==> config.mk <==
export PLATFORM = asap7
export DESIGN_NAME = sync_fifo_gen2_flat
export DESIGN_NICKNAME = d
export VERILOG_FILES = /design/src/rtl/fifo_pkg.sv /design/src/rtl/sync_fifo_gen2_if.sv /design/src/rtl/fifo_mem.sv /design/src/rtl/sync_fifo_gen2.sv /design/src/flat_wrapper.sv
export SDC_FILE = /design/constraint.sdc
export NUM_CORES = 1
export LEC_CHECK = 0
export BUFFER_PORTS_ARGS = -buffer_cell BUFx4_ASAP7_75t_R
export CAP_MARGIN = 20
export CORE_MARGIN = 1.2
export CORE_UTILIZATION = 55
export CORNER = BC
export DETAILED_ROUTE_END_ITERATION = 10
export GPL_ROUTABILITY_DRIVEN = 0
export GPL_TIMING_DRIVEN = 0
export PLACE_DENSITY = 0.83
export SLEW_MARGIN = 20
export SYNTH_ARGS = -nofsm -noshare
export SYNTH_HDL_FRONTEND = slang
export SYNTH_SLANG_ARGS = --single-unit
==> constraint.sdc <==
# times in ps, capacitances in fF
create_clock -name clk -period 287 [get_ports clk]
set_clock_uncertainty 15 [all_clocks]
set_input_delay 0 -clock clk [delete_from_list [all_inputs] [get_ports clk]]
set_output_delay 0 -clock clk [all_outputs]
set_load 1 [all_outputs]
==> src/rtl/fifo_pkg.sv <==
// Shared types and helpers for the sync_fifo_gen2 family.
package fifo_pkg;

    // Read-side presentation mode.
    typedef enum logic {
        FIFO_STD  = 1'b0,
        FIFO_FWFT = 1'b1
    } fifo_mode_e;

    // Occupancy flags, decoded from the count.
    typedef struct packed {
        logic full;
        logic empty;
        logic almostfull;
        logic almostempty;
    } fifo_flags_t;

    localparam fifo_flags_t FIFO_FLAGS_RST = '{
        full:        1'b0,
        empty:       1'b1,
        almostfull:  1'b0,
        almostempty: 1'b0
    };

    // Width of a counter that must hold 0..depth inclusive.
    function automatic int unsigned fifo_cnt_w(input int unsigned depth);
        return $clog2(depth + 1);
    endfunction

endpackage

==> src/rtl/sync_fifo_gen2_if.sv <==
// Producer/consumer bus of sync_fifo_gen2.
interface sync_fifo_gen2_if
    import fifo_pkg::*;
#(
    parameter int unsigned FIFO_WIDTH = 16,
    parameter int unsigned CNT_W      = fifo_cnt_w(8)
);
    logic [FIFO_WIDTH-1:0] data_in;
    logic                  wr_en;
    logic                  rd_en;
    logic [FIFO_WIDTH-1:0] data_out;
    logic                  wr_ack;
    logic                  overflow;
    logic                  underflow;
    logic                  full;
    logic                  empty;
    logic                  almostfull;
    logic                  almostempty;
    logic [CNT_W-1:0]      count;

    // Producer/consumer side.
    modport master (
        output data_in, wr_en, rd_en,
        input  data_out, wr_ack, overflow, underflow,
        input  full, empty, almostfull, almostempty, count
    );

    // FIFO side.
    modport slave (
        input  data_in, wr_en, rd_en,
        output data_out, wr_ack, overflow, underflow,
        output full, empty, almostfull, almostempty, count
    );
endinterface

==> src/rtl/fifo_mem.sv <==
// 1-write/1-read storage array: synchronous write, combinational read, no reset.
module fifo_mem #(
    parameter  int unsigned WIDTH = 16,
    parameter  int unsigned DEPTH = 8,
    localparam int unsigned AW    = (DEPTH > 1) ? $clog2(DEPTH) : 1
) (
    input  logic             clk,
    input  logic             we,
    input  logic [AW-1:0]    waddr,
    input  logic [WIDTH-1:0] wdata,
    input  logic [AW-1:0]    raddr,
    output logic [WIDTH-1:0] rdata_c
);
    logic [WIDTH-1:0] mem [DEPTH];

    // Write port.
    always_ff @(posedge clk) begin
        if (we) begin
            mem[waddr] <= wdata;
        end
    end

    assign rdata_c = mem[raddr];
endmodule

==> src/rtl/sync_fifo_gen2.sv <==
// Parametrised single-clock FIFO: arbitrary depth, thresholds, count, STD/FWFT read.
// Optional feature macro: FIFO_FLUSH_EN adds a synchronous flush input.
module sync_fifo_gen2
    import fifo_pkg::*;
#(
    parameter int unsigned FIFO_WIDTH = 16,
    parameter int unsigned FIFO_DEPTH = 8,
    parameter int unsigned AF_THRESH  = FIFO_DEPTH - 1,
    parameter int unsigned AE_THRESH  = 1,
    parameter fifo_mode_e  MODE       = FIFO_STD
) (
    input logic clk,
    input logic rst_n,
`ifdef FIFO_FLUSH_EN
    input logic flush,
`endif
    sync_fifo_gen2_if.slave bus
);
    localparam int unsigned AW = (FIFO_DEPTH > 1) ? $clog2(FIFO_DEPTH) : 1;
    localparam int unsigned CW = fifo_cnt_w(FIFO_DEPTH);

    // Elaboration-time parameter legality.
    if (FIFO_WIDTH < 1) begin : g_bad_width
        $error("sync_fifo_gen2: FIFO_WIDTH must be >= 1");
    end
    if (FIFO_DEPTH < 2) begin : g_bad_depth
        $error("sync_fifo_gen2: FIFO_DEPTH must be >= 2");
    end
    if (AF_THRESH < 1 || AF_THRESH > FIFO_DEPTH - 1) begin : g_bad_af
        $error("sync_fifo_gen2: AF_THRESH must be in 1..FIFO_DEPTH-1");
    end
    if (AE_THRESH < 1 || AE_THRESH > FIFO_DEPTH - 1) begin : g_bad_ae
        $error("sync_fifo_gen2: AE_THRESH must be in 1..FIFO_DEPTH-1");
    end

    logic [AW-1:0]         wr_ptr;
    logic [AW-1:0]         rd_ptr;
    logic [CW-1:0]         count;
    fifo_flags_t           flags;
    logic                  wr_ack;
    logic                  overflow;
    logic                  underflow;
    logic [FIFO_WIDTH-1:0] rdata_c;

    logic                  clear_c;
    logic                  wr_acc_c;
    logic                  rd_acc_c;
    logic [CW-1:0]         count_nxt_c;
    fifo_flags_t           flags_nxt_c;

`ifdef FIFO_FLUSH_EN
    assign clear_c = flush;
`else
    assign clear_c = 1'b0;
`endif

    // Pointer advance with explicit wrap at the last entry.
    function automatic logic [AW-1:0] ptr_inc(input logic [AW-1:0] p);
        return (p == AW'(FIFO_DEPTH - 1)) ? '0 : p + AW'(1);
    endfunction

    // Accept decisions, next occupancy and its flag decode.
    always_comb begin
        wr_acc_c    = bus.wr_en && !flags.full  && !clear_c;
        rd_acc_c    = bus.rd_en && !flags.empty && !clear_c;
        count_nxt_c = count;
        if (clear_c) begin
            count_nxt_c = '0;
        end else if (wr_acc_c && !rd_acc_c) begin
            count_nxt_c = count + CW'(1);
        end else if (rd_acc_c && !wr_acc_c) begin
            count_nxt_c = count - CW'(1);
        end
        flags_nxt_c             = FIFO_FLAGS_RST;
        flags_nxt_c.full        = (count_nxt_c == CW'(FIFO_DEPTH));
        flags_nxt_c.empty       = (count_nxt_c == '0);
        flags_nxt_c.almostfull  = (count_nxt_c >= CW'(AF_THRESH)) && !flags_nxt_c.full;
        flags_nxt_c.almostempty = (count_nxt_c != '0) && (count_nxt_c <= CW'(AE_THRESH));
    end

    // Pointers, occupancy, flags and one-shot handshake status.
    always_ff @(posedge clk or negedge rst_n) begin
        if (!rst_n) begin
            wr_ptr    <= '0;
            rd_ptr    <= '0;
            count     <= '0;
            flags     <= FIFO_FLAGS_RST;
            wr_ack    <= 1'b0;
            overflow  <= 1'b0;
            underflow <= 1'b0;
        end else begin
            if (clear_c) begin
                wr_ptr <= '0;
                rd_ptr <= '0;
            end else begin
                if (wr_acc_c) wr_ptr <= ptr_inc(wr_ptr);
                if (rd_acc_c) rd_ptr <= ptr_inc(rd_ptr);
            end
            count     <= count_nxt_c;
            flags     <= flags_nxt_c;
            wr_ack    <= wr_acc_c;
            overflow  <= bus.wr_en && flags.full  && !clear_c;
            underflow <= bus.rd_en && flags.empty && !clear_c;
        end
    end

    fifo_mem #(
        .WIDTH (FIFO_WIDTH),
        .DEPTH (FIFO_DEPTH)
    ) u_mem (
        .clk     (clk),
        .we      (wr_acc_c),
        .waddr   (wr_ptr),
        .wdata   (bus.data_in),
        .raddr   (rd_ptr),
        .rdata_c (rdata_c)
    );

    if (MODE == FIFO_FWFT) begin : g_fwft
        // Head word presented directly; forced to zero while empty so reset reads 0.
        assign bus.data_out = flags.empty ? '0 : rdata_c;
    end else begin : g_std
        logic [FIFO_WIDTH-1:0] dout_q;

        // Output register loads the head on an accepted read, otherwise holds.
        always_ff @(posedge clk or negedge rst_n) begin
            if (!rst_n) begin
                dout_q <= '0;
            end else if (rd_acc_c) begin
                dout_q <= rdata_c;
            end
        end

        assign bus.data_out = dout_q;
    end

    assign bus.wr_ack      = wr_ack;
    assign bus.overflow    = overflow;
    assign bus.underflow   = underflow;
    assign bus.full        = flags.full;
    assign bus.empty       = flags.empty;
    assign bus.almostfull  = flags.almostfull;
    assign bus.almostempty = flags.almostempty;
    assign bus.count       = count;
endmodule

==> src/flat_wrapper.sv <==
// flat-port wrapper written by rule: the top's interface ports become plain ports
module sync_fifo_gen2_flat import fifo_pkg::*;
#(
    parameter int unsigned FIFO_WIDTH = 16,
    parameter int unsigned FIFO_DEPTH = 8,
    parameter int unsigned AF_THRESH  = FIFO_DEPTH - 1,
    parameter int unsigned AE_THRESH  = 1,
    parameter fifo_mode_e  MODE       = FIFO_STD
)
  (clk, rst_n, bus_data_in, bus_wr_en, bus_rd_en, bus_data_out, bus_wr_ack, bus_overflow, bus_underflow, bus_full, bus_empty, bus_almostfull, bus_almostempty, bus_count);
  sync_fifo_gen2_if #(.FIFO_WIDTH(FIFO_WIDTH), .CNT_W(fifo_cnt_w(8))) bus_i ();
  input logic clk;
  input logic rst_n;
  input wire logic [$bits(bus_i.data_in)-1:0] bus_data_in;
  input wire logic [$bits(bus_i.wr_en)-1:0] bus_wr_en;
  input wire logic [$bits(bus_i.rd_en)-1:0] bus_rd_en;
  output wire logic [$bits(bus_i.data_out)-1:0] bus_data_out;
  output wire logic [$bits(bus_i.wr_ack)-1:0] bus_wr_ack;
  output wire logic [$bits(bus_i.overflow)-1:0] bus_overflow;
  output wire logic [$bits(bus_i.underflow)-1:0] bus_underflow;
  output wire logic [$bits(bus_i.full)-1:0] bus_full;
  output wire logic [$bits(bus_i.empty)-1:0] bus_empty;
  output wire logic [$bits(bus_i.almostfull)-1:0] bus_almostfull;
  output wire logic [$bits(bus_i.almostempty)-1:0] bus_almostempty;
  output wire logic [$bits(bus_i.count)-1:0] bus_count;
  assign bus_i.data_in = bus_data_in;
  assign bus_i.wr_en = bus_wr_en;
  assign bus_i.rd_en = bus_rd_en;
  assign bus_data_out = bus_i.data_out;
  assign bus_wr_ack = bus_i.wr_ack;
  assign bus_overflow = bus_i.overflow;
  assign bus_underflow = bus_i.underflow;
  assign bus_full = bus_i.full;
  assign bus_empty = bus_i.empty;
  assign bus_almostfull = bus_i.almostfull;
  assign bus_almostempty = bus_i.almostempty;
  assign bus_count = bus_i.count;
  sync_fifo_gen2 #(.FIFO_WIDTH(FIFO_WIDTH), .FIFO_DEPTH(FIFO_DEPTH), .AF_THRESH(AF_THRESH), .AE_THRESH(AE_THRESH), .MODE(MODE)) u_core (.clk(clk), .rst_n(rst_n), .bus(bus_i));
endmodule
==> asap7_excerpts/config.mk <==
# Excerpt of asap7/config.mk
# A value set with ?= is a default, which the design's own settings replace.
export DONT_USE_CELLS          = *x1p*_ASAP7* *xp*_ASAP7*
export DONT_USE_CELLS          += SDF* ICG*
export IO_PLACER_H             ?= M4
export IO_PLACER_V             ?= M5
export MIN_ROUTING_LAYER       ?= M2
export MIN_CLK_ROUTING_LAYER   ?= M4
export MAX_ROUTING_LAYER       ?= M7
==> asap7_excerpts/tech.lef <==
# Excerpt of asap7/lef/asap7_tech_1x_201209.lef
LAYER M2
  TYPE ROUTING ;
  DIRECTION HORIZONTAL ;
  WIDTH 0.018 ;
  PITCH 0.045 0.036 ;
END M2
LAYER M3
  TYPE ROUTING ;
  DIRECTION VERTICAL ;
  PITCH 0.036 ;
  WIDTH 0.018 ;
END M3
LAYER M4
  TYPE ROUTING ;
  DIRECTION HORIZONTAL ;
  PITCH 0.048 ;
  WIDTH 0.024 ;
END M4
LAYER M5
  TYPE ROUTING ;
  DIRECTION VERTICAL ;
  PITCH 0.048 ;
  WIDTH 0.024 ;
END M5
LAYER M6
  TYPE ROUTING ;
  DIRECTION HORIZONTAL ;
  PITCH 0.064 ;
  WIDTH 0.032 ;
END M6
LAYER M7
  TYPE ROUTING ;
  DIRECTION VERTICAL ;
  PITCH 0.064 ;
  WIDTH 0.032 ;
  TYPE ROUTING ;
  DIRECTION VERTICAL ;
END M7
# Excerpt of asap7/lef/asap7sc7p5t_28_R_1x_220121a.lef
SITE asap7sc7p5t
  CLASS CORE ;
  SIZE 0.054 BY 0.270 ;
END asap7sc7p5t
==> asap7_excerpts/setRC.tcl <==
# Excerpt of asap7/setRC.tcl
# kohm/um and fF/um, for estimates until the routed wires are extracted.
set_layer_rc -layer M2 -resistance 4.62311E-02 -capacitance 1.84542E-01
set_layer_rc -layer M3 -resistance 3.63251E-02 -capacitance 1.53955E-01
set_layer_rc -layer M4 -resistance 2.03083E-02 -capacitance 1.89434E-01
set_layer_rc -layer M5 -resistance 1.93005E-02 -capacitance 1.71593E-01
set_layer_rc -layer M6 -resistance 1.18619E-02 -capacitance 1.76146E-01
set_layer_rc -layer M7 -resistance 1.25311E-02 -capacitance 1.47030E-01
set_wire_rc -signal -resistance 3.23151E-02 -capacitance 1.73323E-01
set_wire_rc -clock -resistance 5.13971E-02 -capacitance 1.44549E-01
==> asap7_excerpts/cells.lib <==
/* Parts of the Liberty data used for synthesis and timing (excerpt, values as in the source). It
   holds, for a selection of cell families, the type with the most instances after synthesis of the
   first run. Some cells of the worst setup path after layout of the first run are included. Delay
   tables are given for some arcs of that path, cut to the rows and columns near its slews and
   loads. Units and nominal conditions, the same in each file, are given once. Other cells,
   attributes and tables are omitted. */
/* asap7/lib/NLDM/asap7sc7p5t_AO_RVT_FF_nldm_211120.lib.gz */
library (asap7sc7p5t_AO_RVT_FF_nldm_211120) {
  delay_model : table_lookup;
  capacitive_load_unit (1,ff);
  leakage_power_unit : "1pW";
  time_unit : "1ps";
  voltage_unit : "1V";
  input_threshold_pct_fall : 50;
  input_threshold_pct_rise : 50;
  nom_temperature : 0;
  nom_voltage : 0.77;
  output_threshold_pct_fall : 50;
  output_threshold_pct_rise : 50;
  slew_lower_threshold_pct_fall : 10;
  slew_lower_threshold_pct_rise : 10;
  slew_upper_threshold_pct_fall : 90;
  slew_upper_threshold_pct_rise : 90;
  operating_conditions (PVT_0P77V_0C) {
    process : 1;
    temperature : 0;
    voltage : 0.77;
  }
  cell (AO21x1_ASAP7_75t_R) {
    area : 0.08748;
    leakage_power () {
      value : 82.0151;
    }
    pin (Y) {
      direction : output;
      function : "(A1 * A2) + (B)";
    }
    pin (A1) {
      direction : input;
      capacitance : 0.620008;
      rise_capacitance : 0.620008;
      fall_capacitance : 0.611597;
    }
    pin (A2) {
      direction : input;
      capacitance : 0.634173;
      rise_capacitance : 0.634173;
      fall_capacitance : 0.634001;
    }
    pin (B) {
      direction : input;
      capacitance : 0.634463;
      rise_capacitance : 0.626818;
      fall_capacitance : 0.634463;
    }
  }
}
/* asap7/lib/NLDM/asap7sc7p5t_INVBUF_RVT_FF_nldm_220122.lib.gz */
library (asap7sc7p5t_INVBUF_RVT_FF_nldm_211120) {
  lu_table_template (delay_template_7x7_x1) {
    variable_1 : input_net_transition;
    variable_2 : total_output_net_capacitance;
  }
  cell (BUFx2_ASAP7_75t_R) {
    area : 0.0729;
    pin (Y) {
      direction : output;
      function : "A";
      timing () {
        related_pin : "A";
        timing_sense : positive_unate;
        timing_type : combinational;
        cell_rise (delay_template_7x7_x1) {
          index_1 ("20, 40");
          index_2 ("11.52, 23.04, 46.08");
          values ( \
            "31.2509, 46.5124, 76.8973", \
            "35.1222, 50.3904, 80.7705" \
          );
        }
      }
    }
    pin (A) {
      direction : input;
      capacitance : 0.577042;
      rise_capacitance : 0.577042;
      fall_capacitance : 0.576706;
    }
  }
  cell (BUFx3_ASAP7_75t_R) {
    area : 0.08748;
    pin (Y) {
      direction : output;
      function : "A";
      timing () {
        related_pin : "A";
        timing_sense : positive_unate;
        timing_type : combinational;
        cell_rise (delay_template_7x7_x1) {
          index_1 ("20, 40, 80");
          index_2 ("5.76, 11.52, 23.04");
          values ( \
            "20.3944, 25.6585, 35.9459", \
            "24.0605, 29.4169, 39.6587", \
            "28.8689, 34.2457, 44.549" \
          );
        }
      }
    }
    pin (A) {
      direction : input;
      capacitance : 0.693513;
      rise_capacitance : 0.693366;
      fall_capacitance : 0.693513;
    }
  }
}
/* asap7/lib/NLDM/asap7sc7p5t_OA_RVT_FF_nldm_211120.lib.gz */
library (asap7sc7p5t_OA_RVT_FF_nldm_211120) {
  lu_table_template (delay_template_7x7_x1) {
    variable_1 : input_net_transition;
    variable_2 : total_output_net_capacitance;
  }
  cell (OA21x2_ASAP7_75t_R) {
    area : 0.10206;
    leakage_power () {
      value : 118.393;
    }
    pin (Y) {
      direction : output;
      function : "(A1 * B) + (A2 * B)";
    }
    pin (A1) {
      direction : input;
      capacitance : 0.618357;
      rise_capacitance : 0.61012;
      fall_capacitance : 0.618357;
    }
    pin (A2) {
      direction : input;
      capacitance : 0.64849;
      rise_capacitance : 0.64849;
      fall_capacitance : 0.648421;
    }
    pin (B) {
      direction : input;
      capacitance : 0.636321;
      rise_capacitance : 0.636321;
      fall_capacitance : 0.629252;
    }
  }
  cell (OA31x2_ASAP7_75t_R) {
    area : 0.2187;
    pin (Y) {
      direction : output;
      function : "(A1 * B1) + (A2 * B1) + (A3 * B1)";
      timing () {
        related_pin : "A1";
        timing_sense : positive_unate;
        timing_type : combinational;
        cell_rise (delay_template_7x7_x1) {
          index_1 ("20, 40, 80, 160");
          index_2 ("1.44, 2.88, 5.76");
          values ( \
            "25.3348, 28.122, 32.7643", \
            "30.8592, 33.5804, 38.0418", \
            "38.2093, 41.0814, 45.8251", \
            "48.9583, 52.0288, 56.8919" \
          );
        }
      }
    }
    pin (A1) {
      direction : input;
      capacitance : 0.976859;
      rise_capacitance : 0.958731;
      fall_capacitance : 0.976859;
    }
    pin (A2) {
      direction : input;
      capacitance : 0.981166;
      rise_capacitance : 0.965254;
      fall_capacitance : 0.981166;
    }
    pin (A3) {
      direction : input;
      capacitance : 1.15869;
      rise_capacitance : 1.15869;
      fall_capacitance : 1.1571;
    }
    pin (B1) {
      direction : input;
      capacitance : 0.556164;
      rise_capacitance : 0.556164;
      fall_capacitance : 0.54864;
    }
  }
}
/* asap7/lib/NLDM/asap7sc7p5t_SIMPLE_RVT_FF_nldm_211120.lib.gz */
library (asap7sc7p5t_SIMPLE_RVT_FF_nldm_250407) {
  lu_table_template (delay_template_7x7) {
    variable_1 : input_net_transition;
    variable_2 : total_output_net_capacitance;
  }
  cell (NAND2x1_ASAP7_75t_R) {
    area : 0.08748;
    cell_leakage_power : 73.0228;
    leakage_power () {
      value : 73.0228;
    }
    pin (Y) {
      direction : output;
      function : "(!A) + (!B)";
      timing () {
        related_pin : "B";
        timing_sense : negative_unate;
        timing_type : combinational;
        cell_rise (delay_template_7x7) {
          index_1 ("20, 40");
          index_2 ("5.76, 11.52");
          values ( \
            "25.0184, 40.2995", \
            "31.8865, 47.2529" \
          );
        }
      }
    }
    pin (A) {
      direction : input;
      capacitance : 1.07898;
      rise_capacitance : 1.07898;
      fall_capacitance : 1.04531;
    }
    pin (B) {
      direction : input;
      capacitance : 1.08055;
      rise_capacitance : 1.07894;
      fall_capacitance : 1.08055;
    }
  }
  cell (NOR2x1_ASAP7_75t_R) {
    area : 0.08748;
    cell_leakage_power : 45.8729;
    leakage_power () {
      value : 45.8729;
    }
    pin (Y) {
      direction : output;
      function : "(!A * !B)";
    }
    pin (A) {
      direction : input;
      capacitance : 1.08944;
      rise_capacitance : 1.05275;
      fall_capacitance : 1.08944;
    }
    pin (B) {
      direction : input;
      capacitance : 1.10419;
      rise_capacitance : 1.10419;
      fall_capacitance : 1.10223;
    }
  }
}
/* asap7/lib/NLDM/asap7sc7p5t_SEQ_RVT_FF_nldm_220123.lib */
library (asap7sc7p5t_SEQ_RVT_FF_nldm_220123) {
  lu_table_template (delay_template_7x7) {
    variable_1 : input_net_transition;
    variable_2 : total_output_net_capacitance;
  }
  cell (DFFASRHQNx1_ASAP7_75t_R) {
    area : 0.37908;
    pin (QN) {
      direction : output;
      function : "IQN";
      timing () {
        related_pin : "CLK";
        timing_sense : non_unate;
        timing_type : rising_edge;
        cell_fall (delay_template_7x7) {
          index_1 ("10, 20, 40");
          index_2 ("1.44, 2.88, 5.76");
          values ( \
            "41.9779, 48.2945, 57.9249", \
            "44.7739, 51.0991, 60.73", \
            "48.9207, 55.2367, 64.8754" \
          );
        }
      }
    }
    pin (CLK) {
      direction : input;
      capacitance : 0.503152;
      rise_capacitance : 0.503152;
      fall_capacitance : 0.502958;
    }
    pin (D) {
      direction : input;
      capacitance : 0.623429;
      rise_capacitance : 0.623429;
      fall_capacitance : 0.620511;
    }
    pin (RESETN) {
      direction : input;
      capacitance : 0.802909;
      rise_capacitance : 0.802909;
      fall_capacitance : 0.800303;
    }
    pin (SETN) {
      direction : input;
      capacitance : 1.16446;
      rise_capacitance : 1.16211;
      fall_capacitance : 1.16446;
    }
    ff (IQN,IQNN) {
      clear : "!SETN";
      clocked_on : "CLK";
      next_state : "!D";
      preset : "!RESETN";
    }
  }
  cell (DFFHQNx1_ASAP7_75t_R) {
    area : 0.2916;
    leakage_power () {
      value : 150.698;
    }
    pin (QN) {
      direction : output;
      function : "IQN";
    }
    pin (CLK) {
      direction : input;
      capacitance : 0.52201;
      rise_capacitance : 0.517449;
      fall_capacitance : 0.52201;
    }
    pin (D) {
      direction : input;
      capacitance : 0.62135;
      rise_capacitance : 0.62135;
      fall_capacitance : 0.619256;
    }
    ff (IQN,IQNN) {
      clocked_on : "CLK";
      next_state : "!D";
    }
  }
}
## Use of the excerpt's cells after synthesis of the first run

Instances and area:

| cell type | number | total area (um^2) |
|---|---|---|
| NAND2x1 | 209 | 18.283 |
| DFFHQNx1 | 128 | 37.325 |
| NOR2x1 | 69 | 6.036 |
| OA21x2 | 65 | 6.634 |
| AO21x1 | 44 | 3.849 |
| DFFASRHQNx1 | 33 | 12.510 |
| BUFx2 | 23 | 1.677 |
| BUFx3 | 18 | 1.575 |
| OA31x2 | 16 | 3.499 |
| other types (26) | 149 | 16.315 |
| total | 754 | 107.702 |

## Worst setup path after layout of the first run, arc by arc

Loads are pin plus wire capacitance. Wire resistance can move a delay away from a plain table lookup.

- Path kind: reg2reg
- Clock arrival at the launching flip-flop: 61.6 ps

Arc by arc:

| cell type | arc | edge in and out | wire delay to the input (ps) | slew at the input (ps) | fanout | output load (fF) | cell delay (ps) |
|---|---|---|---|---|---|---|---|
| DFFASRHQNx1 | CLK -> QN | rise -> fall | 0.0 | 12.1 | 5 | 3.96 | 52.4 |
| NAND2x1 | B -> Y | fall -> rise | 0.2 | 33.3 | 6 | 6.04 | 30.0 |
| BUFx3 | A -> Y | rise -> rise | 0.6 | 43.1 | 10 | 10.51 | 27.5 |
| BUFx2 | A -> Y | rise -> rise | 3.5 | 28.6 | 10 | 11.63 | 31.4 |
| OA31x2 | A1 -> Y | rise -> rise | 3.3 | 41.4 | 1 | 1.00 | 30.3 |

- Arrival: 240.9 ps
- Data required time: 319.1 ps
- Path slack: 78.1 ps

==> results.tsv, run 1 <==
stage	metric	value	unit
drt	Vias	7569	
timing	final-report setup violation count	0	
timing	minimum clock period	209	ps
timing	Total Neg Setup Slack	0	ps
timing	Fin. Hold Viols	0	
cells_and_area	fraction of layout cells with a size suffix above 1	41.9	%
floorplanning	Rows	51	
power_and_ir_drop	Power Dens Cells	39200	mW/mm^2
setup_path	WP data required	319	ps
setup_path	WS Path Type	reg2reg	
cts	# H-tree levels	4	
yosys	synthesis-stage register bit count	161	
floorplanning	height of the die	16.4	um
yosys	cell taking the most area after synthesis	DFFHQNx1	
cts	Post-CTS Setup Bufs	0	
drt	initial DRC count	143	
cells_and_area	most frequent cells in the layout	209 x NAND2x1, 131 x BUFx2, 128 x DFFHQNx1	
yosys	async set or reset register ratio after synthesis	20.5	%
drt	ANT nets after route	0	
status	outcome	finished clean	
grt	first-pass GRT wire length	3.60	mm
cts	clock slew at reported path FFs	13	ps
cells_and_area	commonest non-fill, non-tap cell in the layout	NAND2x1	
grt	largest net degree at the start of global routing	34	
yosys	Synth cell types	35	
power_and_ir_drop	Leak Pwr	79.7	nW
yosys	Yosys top cell area share	34.7	%
cts	clock latency on the worst-skew pair	63	ps
drt	final WL	2.32	mm
setup_path	Startpoint Class	register	
cts	CTS Sinks	161	
yosys	Post-Syn Instances	754	
timing	RSZ-0062 raised after global routing	false	
grt	Tot GR Track Use	10.7	%
floorplanning	Die Width	16.4	um
setup_path	element type at the critical path end	register	
floorplanning	floorplan die area	269	sq um
timing	Rel. slew slack	64.3	%
cells_and_area	Layout area overhead	21.9	%
cts	CTS tree	done	
floorplanning	I/O pin count	47	
yosys	top area cells in the synthesized netlist	DFFHQNx1 35%, NAND2x1 17%, DFFASRHQNx1 12%, OA21x2 6.2%, NOR2x1 5.6%	
yosys	Synth Area per Inst	0.143	sq um
place	Final HPWL DP	1.54	mm
yosys	ys flop type	DFFHQNx1	
timing	final slew viol count	0	
timing	Fmax achieved	4790	MHz
cells_and_area	Final Util	68.4	%
yosys	Yosys warning count	1	
place	Post-DP Area	117	sq um
cts	CTS Root Cell	BUFx4	
cells_and_area	number of diodes	0	
run	Max Cap Violations	0	
place	Placed Cells	934	
grt	gr ovfl total	0	
grt	number of global-route vias before repair	6861	
yosys	sequential-to-total area share from yosys stat	46.3	%
setup_path	worst path arrival time	241	ps
setup_path	Critical Path Fanout Max	10	
floorplanning	area of the core	192	sq um
cts	post-cts resize count	0	
cts	Max Buffers Root-to-Sink	2	
drt	DR DRC count	0	
cts	Post-CTS Hold Buffers	104	
cts	CTS Buf Count	17	
drt	drt wl/cell	2.16	um
drt	DR vias/cell	7.05	
timing	worst-margin pin slew	114	ps
cells_and_area	fin cells	1073	
cells_and_area	Post-Layout Inst Area	131	sq um
yosys	Post-Synthesis Cell Area	108	sq um
power_and_ir_drop	maximum vdd drop	10.7	mV
timing	final worst path period share	72.8	%
worst_hold_path	Hold Path Class	in2reg	
floorplanning	starting utilization of the core area	56.1	%
cells_and_area	NumNets Final	978	
drt	DRT Pass-1 Iters	4	
place	input/output buffers	46	
==> worst paths after layout <==
kind,startpoint,to,slack [ps],cells after the start
max reg2reg,u_core.bus.empty$_DFF_PN1_,u_core.bus.data_out[5]$_DFFE_PN0P_,78,4
min in group asynchronous,rst_n,u_core.wr_ptr[1]$_DFFE_PN0P_,5,6
max,u_core.bus.empty$_DFF_PN1_,u_core.bus.data_out[5]$_DFFE_PN0P_,78,4
max in group asynchronous,rst_n,u_core.bus.empty$_DFF_PN1_,202,6
min reg2reg,u_core.u_mem.mem[6][7]$_DFFE_PP_,u_core.u_mem.mem[6][7]$_DFFE_PP_,31,2
min,bus_data_in[1],u_core.u_mem.mem[3][1]$_DFFE_PP_,0.6,6
==> power breakdown <==
part	internal (W)	switching, W
Combinational	0.00122	0.00101
Clock	0.000641	0.000334
Sequential	0.00159	0.000351
==> critical path, stage by stage, from the launching register on <==
cell and delay (ps):
DFFASRHQNx1 52, NAND2x1 30, BUFx3 28, BUFx2 31, OA31x2 30
==> sequential cells by signal, summed over array words and instances, names as in the netlist <==
register / count
u_core.u_mem.mem: 128
u_core.bus.data_out: 16
u_core.bus.count: 4
u_core.rd_ptr: 3
u_core.wr_ptr: 3
u_core.bus.almostempty: 1
u_core.bus.almostfull: 1
u_core.bus.empty: 1
u_core.bus.full: 1
u_core.bus.overflow: 1
u_core.bus.underflow: 1
u_core.bus.wr_ack: 1
==> logic make-up (layout without fill, tap and decap cells) <==
group                  after synthesis  count (layout)  share of synthesized area [%]
AND/OR/NAND/NOR                    305             305                           25.1
other                                1              33                         0.0406
AO/OA/AOI/OAI                      192             192                           21.1
flip-flops                         161             161                           46.3
XOR/XNOR                             9               9                           1.35
buffers and inverters               86             271                           6.21
==> synthesized netlist by cell type, types with 8 or more instances <==
master	count
AO33x2	32
AO21x2	24
XNOR2x2	8
OA31x2	16
AO21x1	44
DFFHQNx1	128
BUFx6f	11
OA21x2	65
INVx1	30
AND2x2	9
NOR2x1	69
NAND2x1	209
BUFx3	18
BUFx2	23
DFFASRHQNx1	33
==> layout make-up <==
cell class                      instances  area [sq um]
Buffer                                 54          5.23
Clock buffer                           29          6.46
Clock inverter                          3         0.219
Fill cell                             969          60.6
Inverter                               32          1.46
Multi-Input combinational cell        506          51.1
Sequential cell                       161          49.8
Tap cell                              102          2.97
Tie cell                               33          1.44
Timing Repair Buffer                  153          12.5
==> metal layers <==
| layer | global-route usage [%] | routed length [um] | vias to the layer above |
|---|---|---|---|
| M2 | 24.9 | 870 | 4178 |
| M6 | 0 | 3 | 0 |
| M1 | - | - | 2907 |
| M3 | 22.4 | 1190 | 446 |
| M5 | 1.99 | 34 | 2 |
| M4 | 2.66 | 220 | 36 |
| M7 | 0 | 0 | - |
==> through the flow <==
stage               hold WS [ps]  total power, W  worst slack, ps
global placement           -2.20         0.00407             80.5
global route               0.117         0.00528             73.9
finish                     0.585         0.00515             78.1
CTS                       0.0203         0.00513             82.3
detailed placement         -1.92         0.00409             80.0
floorplan                  -40.8         0.00373             94.3
Note: power is estimated with default switching activity, not from simulation.
==> run 2, diff against run 1 <==
- PLACE_DENSITY: 0.83 -> 0.86
- clock period: 287 -> 190 ps (I/O delays scaled with it)
==> run 2 against run 1 <==
  * The flow now finishes with violations (setup timing)
  * Utilization increased by 3.6 points
  * Sequential cell count unchanged
  * Global-route usage is 0.48 points higher
  * Routed wire length is 13% higher
  * Critical path depth grew 2
  * Sequential share of layout area fell by 1.9 points
  * Combinational power grew 72%
==> results.tsv, run 2 (synthesized netlist as in run 1, its figures left out) <==
stage	metric	value	unit	change
worst_hold_path	cell depth of the worst min-delay path	6		unchanged
cts	CTS Buf Count	17		unchanged
floorplanning	height of the die	16.4	um	unchanged
power_and_ir_drop	maximum vdd drop	15.6	mV	+45%
cells_and_area	register area	49.8	sq um	unchanged
timing	Fin Hold WS	1.23	ps	+0.648 ps
setup_path	WP data required	223	ps	-96 ps
run	Max Cap Violations	0		unchanged
setup_path	Worst Reg-to-Reg Cells	6		+2
grt	gr ovfl total	0		unchanged
setup_path	Startpoint Class	register		
timing	Rel. slew slack	63.2	%	-1.0 points
floorplanning	Die Width	16.4	um	unchanged
cts	CTS Sinks	161		unchanged
grt	grt M2 use	26.2	%	+1.3 points
cells_and_area	number of diodes	0		unchanged
cells_and_area	# fillers	807		-17%
drt	final WL	2.62	mm	+13%
drt	DR vias/cell	7.37		+4.4%
cts	clock latency on the worst-skew pair	64	ps	about the same
setup_path	Critical Path Fanout Max	7		-3
place	Final HPWL DP	1.54	mm	about the same
setup_path	WS Path Type	reg2reg		
status	outcome	finished with violations		
power_and_ir_drop	Power Dens Cells	59300	mW/mm^2	+51%
status	violated checks	setup timing		
setup_path	setup slack, reg-to-reg	-9	ps	-87 ps
grt	M4 Track Usage GR	2.37	%	-0.29 points
setup_path	element type at the critical path end	register		
timing	final slew viol count	0		unchanged
timing	Total Neg Setup Slack	-567	ps	-567 ps
grt	Tot GR Track Use	11.2	%	+0.48 points
floorplanning	area of the core	192	sq um	unchanged
grt	number of global-route vias before repair	7143		+4.1%
cts	clock slew at reported path FFs	13	ps	about the same
drt	Vias	8022		+6.0%
cells_and_area	fraction of layout cells with a size suffix above 1	48.5	%	+6.6 points
place	pre-CTS setup slack	-13.5	ps	-93.6 ps
floorplanning	floorplan die area	269	sq um	unchanged
drt	drt wl/cell	2.40	um	+11%
timing	final-report setup violation count	102		+102
grt	GRT busiest layer	M2		
cells_and_area	max reg flops	128		unchanged
cells_and_area	Layout area overhead	28.3	%	
cells_and_area	Final Util	72.0	%	+3.6 points
drt	initial DRC count	202		+41%
grt	first-pass GRT wire length	3.74	mm	+3.8%
timing	PnR worst setup slack	-9.37	ps	-87.5 ps
grt	largest net degree at the start of global routing	34		unchanged
timing	worst-margin pin slew	118	ps	+3.33 ps
floorplanning	starting utilization of the core area	56.1	%	unchanged
floorplanning	Rows	51		unchanged
cells_and_area	NumNets Final	995		+1.7%
cells_and_area	commonest non-fill, non-tap cell in the layout	NAND2x1		
timing	Fin. Hold Viols	0		unchanged
timing	final worst path period share	105	%	+32 points
timing	RSZ-0062 raised after global routing	true		
cts	# H-tree levels	4		unchanged
cts	CTS Root Cell	BUFx4		
cells_and_area	Multi-input gate area	54.4	sq um	+6.4%
floorplanning	I/O pin count	47		unchanged
cells_and_area	Top reg by flops	u_core.u_mem.mem		
worst_hold_path	Hold Path Class	in2reg		
cts	CTS tree	done		
setup_path	worst path arrival time	232	ps	-9 ps
cts	Max Buffers Root-to-Sink	2		unchanged
power_and_ir_drop	final total power	0.00820	W	+59%
cells_and_area	most frequent cells in the layout	170 x NAND2x1, 128 x DFFHQNx1, 102 x BUFx2		
timing	Fmax achieved	5020	MHz	+4.8%
place	input/output buffers	46		unchanged
grt	M3 Use GR	23.5	%	+1.1 points
drt	ANT nets after route	0		unchanged
timing	minimum clock period	199	ps	-9.52 ps
drt	DR DRC count	0		unchanged
drt	DRT Pass-1 Iters	4		unchanged
power_and_ir_drop	Leak Pwr	88.4	nW	+11%
==> run 2: worst paths after layout <==
kind | startpoint | to
min | bus_data_in[2] | u_core.u_mem.mem[2][2]$_DFFE_PP_
min in group asynchronous | rst_n | u_core.bus.wr_ack$_DFF_PN0_
max | u_core.rd_ptr[0]$_DFFE_PN0P_ | u_core.bus.data_out[6]$_DFFE_PN0P_
min reg2reg | u_core.u_mem.mem[7][12]$_DFFE_PP_ | u_core.u_mem.mem[7][12]$_DFFE_PP_
max reg2reg | u_core.rd_ptr[0]$_DFFE_PN0P_ | u_core.bus.data_out[6]$_DFFE_PN0P_
max in group asynchronous | rst_n | u_core.bus.empty$_DFF_PN1_
==> run 2: what timing repair did <==
item / CTS / global route
endpoints found under the setup margin: 94 / 126
gates resized for setup: 52 / 83
endpoints found under the hold margin: 180 / 1
setup buffers: 12 / 6
pin swaps: 3 / 30
hold buffers: 90 / 1
cloned: 8 / 7
==> run 2: metrics by stage <==
stage,area [sq um],cells
after floorplan,109,786
after global placement,117,934
after detailed placement,117,934
after CTS,133,1075
after global routing,138,1089
final,138,1089
==> run 2: critical path, stage by stage, from the launching register on <==
cell and delay, ps:
DFFASRHQNx1 53, INVx2 14, BUFx6f 23, BUFx12f 17, NAND2x1 10, AO33x2 24
OA31x2 19
==> run 2: layout make-up <==
| cell class | instances | area share, % |
|---|---|---|
| sequential | 161 | 36.1 |
| clock inverter | 6 | 0.285 |
| buffer | 54 | 4.87 |
| multi-input combinational | 506 | 39.4 |
| tap | 102 | 2.15 |
| tie | 33 | 1.04 |
| clock buffer | 25 | 4.06 |
| timing repair buffer | 170 | 11.1 |
| inverter | 32 | 1.08 |
==> run 2: layer usage <==
| layer | part of all wire, % | vias to the layer above | routed length [um] |
|---|---|---|---|
| M6 | 0 | 0 | 0 |
| M7 | 0 | - | 0 |
| M4 | 11 | 47 | 296 |
| M2 | 34 | 4428 | 902 |
| M3 | 52 | 607 | 1370 |
| M5 | 1.8 | 0 | 46 |
| M1 | - | 2940 | - |
==> run 2: power breakdown <==
part           leakage, nW  internal [W]  switching, W
Sequential            22.8       0.00240      0.000609
Clock                 5.68      0.000849      0.000505
Combinational         59.9       0.00215       0.00169
Total                 88.4       0.00540       0.00280
==> run 3, diff against run 2 <==
- GPL_TIMING_DRIVEN: 0 -> not set
==> run 3 against run 2 <==
  * Combinational power decreased by 8.6%
  * Die area did not move
  * Fmax rose by 0.70%
  * Critical endpoint is now u_core.u_mem.mem[4][8]$_DFFE_PP_
  * Worst setup slack better by 1.4 ps
  * Sequential cell count is the same
  * Via count is 4.1% lower
  * Hold slack gained 2.0 ps
  * Critical path depth unchanged
  * Utilization fell by 2.0 points
  * The run still ends with setup timing unresolved
  * Largest power group unchanged
==> results.tsv, run 3 (synthesized netlist as in run 1, its figures left out) <==
stage	metric	value	unit	change
status	outcome	finished with violations		
status	violated checks	setup timing		
place	input/output buffers	46		unchanged
drt	initial DRC count	199		-1.5%
drt	drt wl/cell	2.16	um	-10%
cells_and_area	commonest non-fill, non-tap cell in the layout	NAND2x1		
timing	Fin. Hold Viols	0		unchanged
cts	CTS tree	done		
grt	largest net degree at the start of global routing	34		unchanged
cts	CTS Sinks	161		unchanged
drt	M2 WL	809	um	-10%
worst_hold_path	Hold Path Class	in2async		
timing	worst-margin pin slew	122	ps	+4.76 ps
cells_and_area	# fillers	834		+3.3%
setup_path	slowest stage cell, crit path	DFFASRHQNx1		
grt	Tot GR Track Use	9.94	%	-1.3 points
grt	gr ovfl total	0		unchanged
drt	ANT nets after route	0		unchanged
cells_and_area	Post-Layout Inst Area	134	sq um	-2.7%
drt	Vias	7694		-4.1%
setup_path	slowest cell delay on critical path	54	ps	about the same
cells_and_area	most frequent cells in the layout	198 x NAND2x1, 128 x DFFHQNx1, 99 x BUFx2		
setup_path	Critical Path Fanout Max	7		unchanged
place	Final HPWL DP	1.35	mm	-12%
drt	DR DRC count	0		unchanged
cts	Max Buffers Root-to-Sink	2		unchanged
cells_and_area	Top reg by flops	u_core.u_mem.mem		
setup_path	worst path arrival time	241	ps	+9 ps
cells_and_area	NumNets Final	982		-1.3%
drt	M3 Wirelength	1.19	mm	-14%
setup_path	crit-path cells	NAND2x2 -> INVx4 -> AND4x2 -> BUFx6f -> NOR2x1 -> AO21x2		
timing	final slew viol count	0		unchanged
drt	M4 Wirelength	285	um	-3.7%
timing	final-report setup violation count	100		-2.0%
timing	Rel. slew slack	61.7	%	-1.5 points
cts	clock latency on the worst-skew pair	65	ps	about the same
timing	final worst path period share	104	%	-0.73 points
grt	number of global-route vias before repair	6894		-3.5%
setup_path	WP data required	233	ps	+11 ps
drt	DRT Pass-1 Iters	4		unchanged
floorplanning	height of the die	16.4	um	unchanged
cts	clock slew at reported path FFs	12	ps	about the same
setup_path	element type at the critical path end	register		
setup_path	WS Path Type	reg2reg		
setup_path	critical path buffer and inverter count	2		-1
timing	RSZ-0062 raised after global routing	true		
cells_and_area	Final Util	70.1	%	-2.0 points
cells_and_area	fraction of layout cells with a size suffix above 1	46.2	%	-2.3 points
setup_path	Crit path max-delay family	simple AND/OR/NAND/NOR gates		
setup_path	Startpoint Class	register		
drt	DR vias/cell	7.15		-2.9%
power_and_ir_drop	Leak Pwr	84.3	nW	-4.7%
cts	CTS Root Cell	BUFx4		
power_and_ir_drop	maximum vdd drop	16.2	mV	+4.1%
timing	Total Neg Setup Slack	-343	ps	+224 ps
power_and_ir_drop	Power Dens Cells	58000	mW/mm^2	-2.3%
grt	first-pass GRT wire length	3.41	mm	-8.8%
cells_and_area	number of diodes	0		unchanged
floorplanning	Rows	51		unchanged
cts	# H-tree levels	4		unchanged
timing	PnR worst setup slack	-7.98	ps	+1.39 ps
cts	CTS Buf Count	17		unchanged
floorplanning	I/O pin count	47		unchanged
cells_and_area	Layout area overhead	24.8	%	
floorplanning	area of the core	192	sq um	unchanged
place	pre-CTS setup slack	0.375	ps	+13.9 ps
timing	minimum clock period	198	ps	-1.39 ps
floorplanning	floorplan die area	269	sq um	unchanged
floorplanning	Die Width	16.4	um	unchanged
timing	Fin Hold WS	3.19	ps	+1.96 ps
drt	final WL	2.32	mm	-11%
run	Max Cap Violations	0		unchanged
floorplanning	starting utilization of the core area	56.1	%	unchanged
place	Post-DP Area	117	sq um	+0.55%
timing	Fmax achieved	5050	MHz	+0.70%
cells_and_area	max reg flops	128		unchanged
==> run 3: metrics by stage <==
step	total power, W	instances
after CTS	0.00756	1064
after floorplan	0.00563	786
final	0.00779	1076
after detailed placement	0.00621	931
after global placement	0.00617	931
after global routing	0.00798	1076
==> run 3: area by class of cell <==
cell class                      count  area [sq um]  area share, %
Multi-Input combinational cell    507          53.4           39.7
Sequential cell                   161          49.8           37.1
Timing Repair Buffer              209          19.5           14.5
Clock buffer                       26          5.28           3.93
Tap cell                          102          2.97           2.21
Inverter                           32          1.47           1.10
Tie cell                           33          1.44           1.07
Clock inverter                      5         0.408          0.304
Timing Repair inverter              1        0.0583         0.0434
==> run 3: worst register-to-register path, delay by kind of cell (launching register included) <==
family / cells / stage delay [ps]
AO/OA/AOI/OAI: 1 / 19
buffers and inverters: 2 / 35
flip-flops: 1 / 54
AND/OR/NAND/NOR: 3 / 70
==> run 3: what timing repair did <==
item                                    CTS  global route
endpoints found under the setup margin   26           138
setup buffers                             2             4
hold buffers                             95             0
gates cloned                              5             9
resized for setup                        10            53
hold endpoints to repair                185             0
pin swaps                                 4             4
==> run 3: layer usage <==
metal | part of all wire (%) | global-route usage (%) | vias up
M4 | 12 | 2.68 | 36
M1 | - | - | 2916
M6 | 0.086 | 0 | 0
M5 | 1.5 | 1.91 | 3
M2 | 35 | 23.0 | 4169
M3 | 51 | 20.6 | 570
M7 | 0 | 0 | -
==> run 3: path summary, 6_finish.rpt <==
path,start,end,slack (ps),cells past startpoint
setup / recovery,u_core.bus.full$_DFF_PN0_,u_core.u_mem.mem[4][8]$_DFFE_PP_,-8,6
hold / removal,rst_n,u_core.bus.data_out[1]$_DFFE_PN0P_,3,6
setup reg to reg,u_core.bus.full$_DFF_PN0_,u_core.u_mem.mem[4][8]$_DFFE_PP_,-8,6
hold reg to reg,u_core.u_mem.mem[6][11]$_DFFE_PP_,u_core.u_mem.mem[6][11]$_DFFE_PP_,31,2
max in group asynchronous,rst_n,u_core.bus.empty$_DFF_PN1_,103,6
min in group clk,bus_wr_en,u_core.bus.overflow$_DFF_PN0_,4,7
==> run 3: power by group <==
| group | switching (W) | internal, W |
|---|---|---|
| Sequential | 0.000604 | 0.00240 |
| Clock | 0.000498 | 0.000790 |
| Combinational | 0.00152 | 0.00198 |
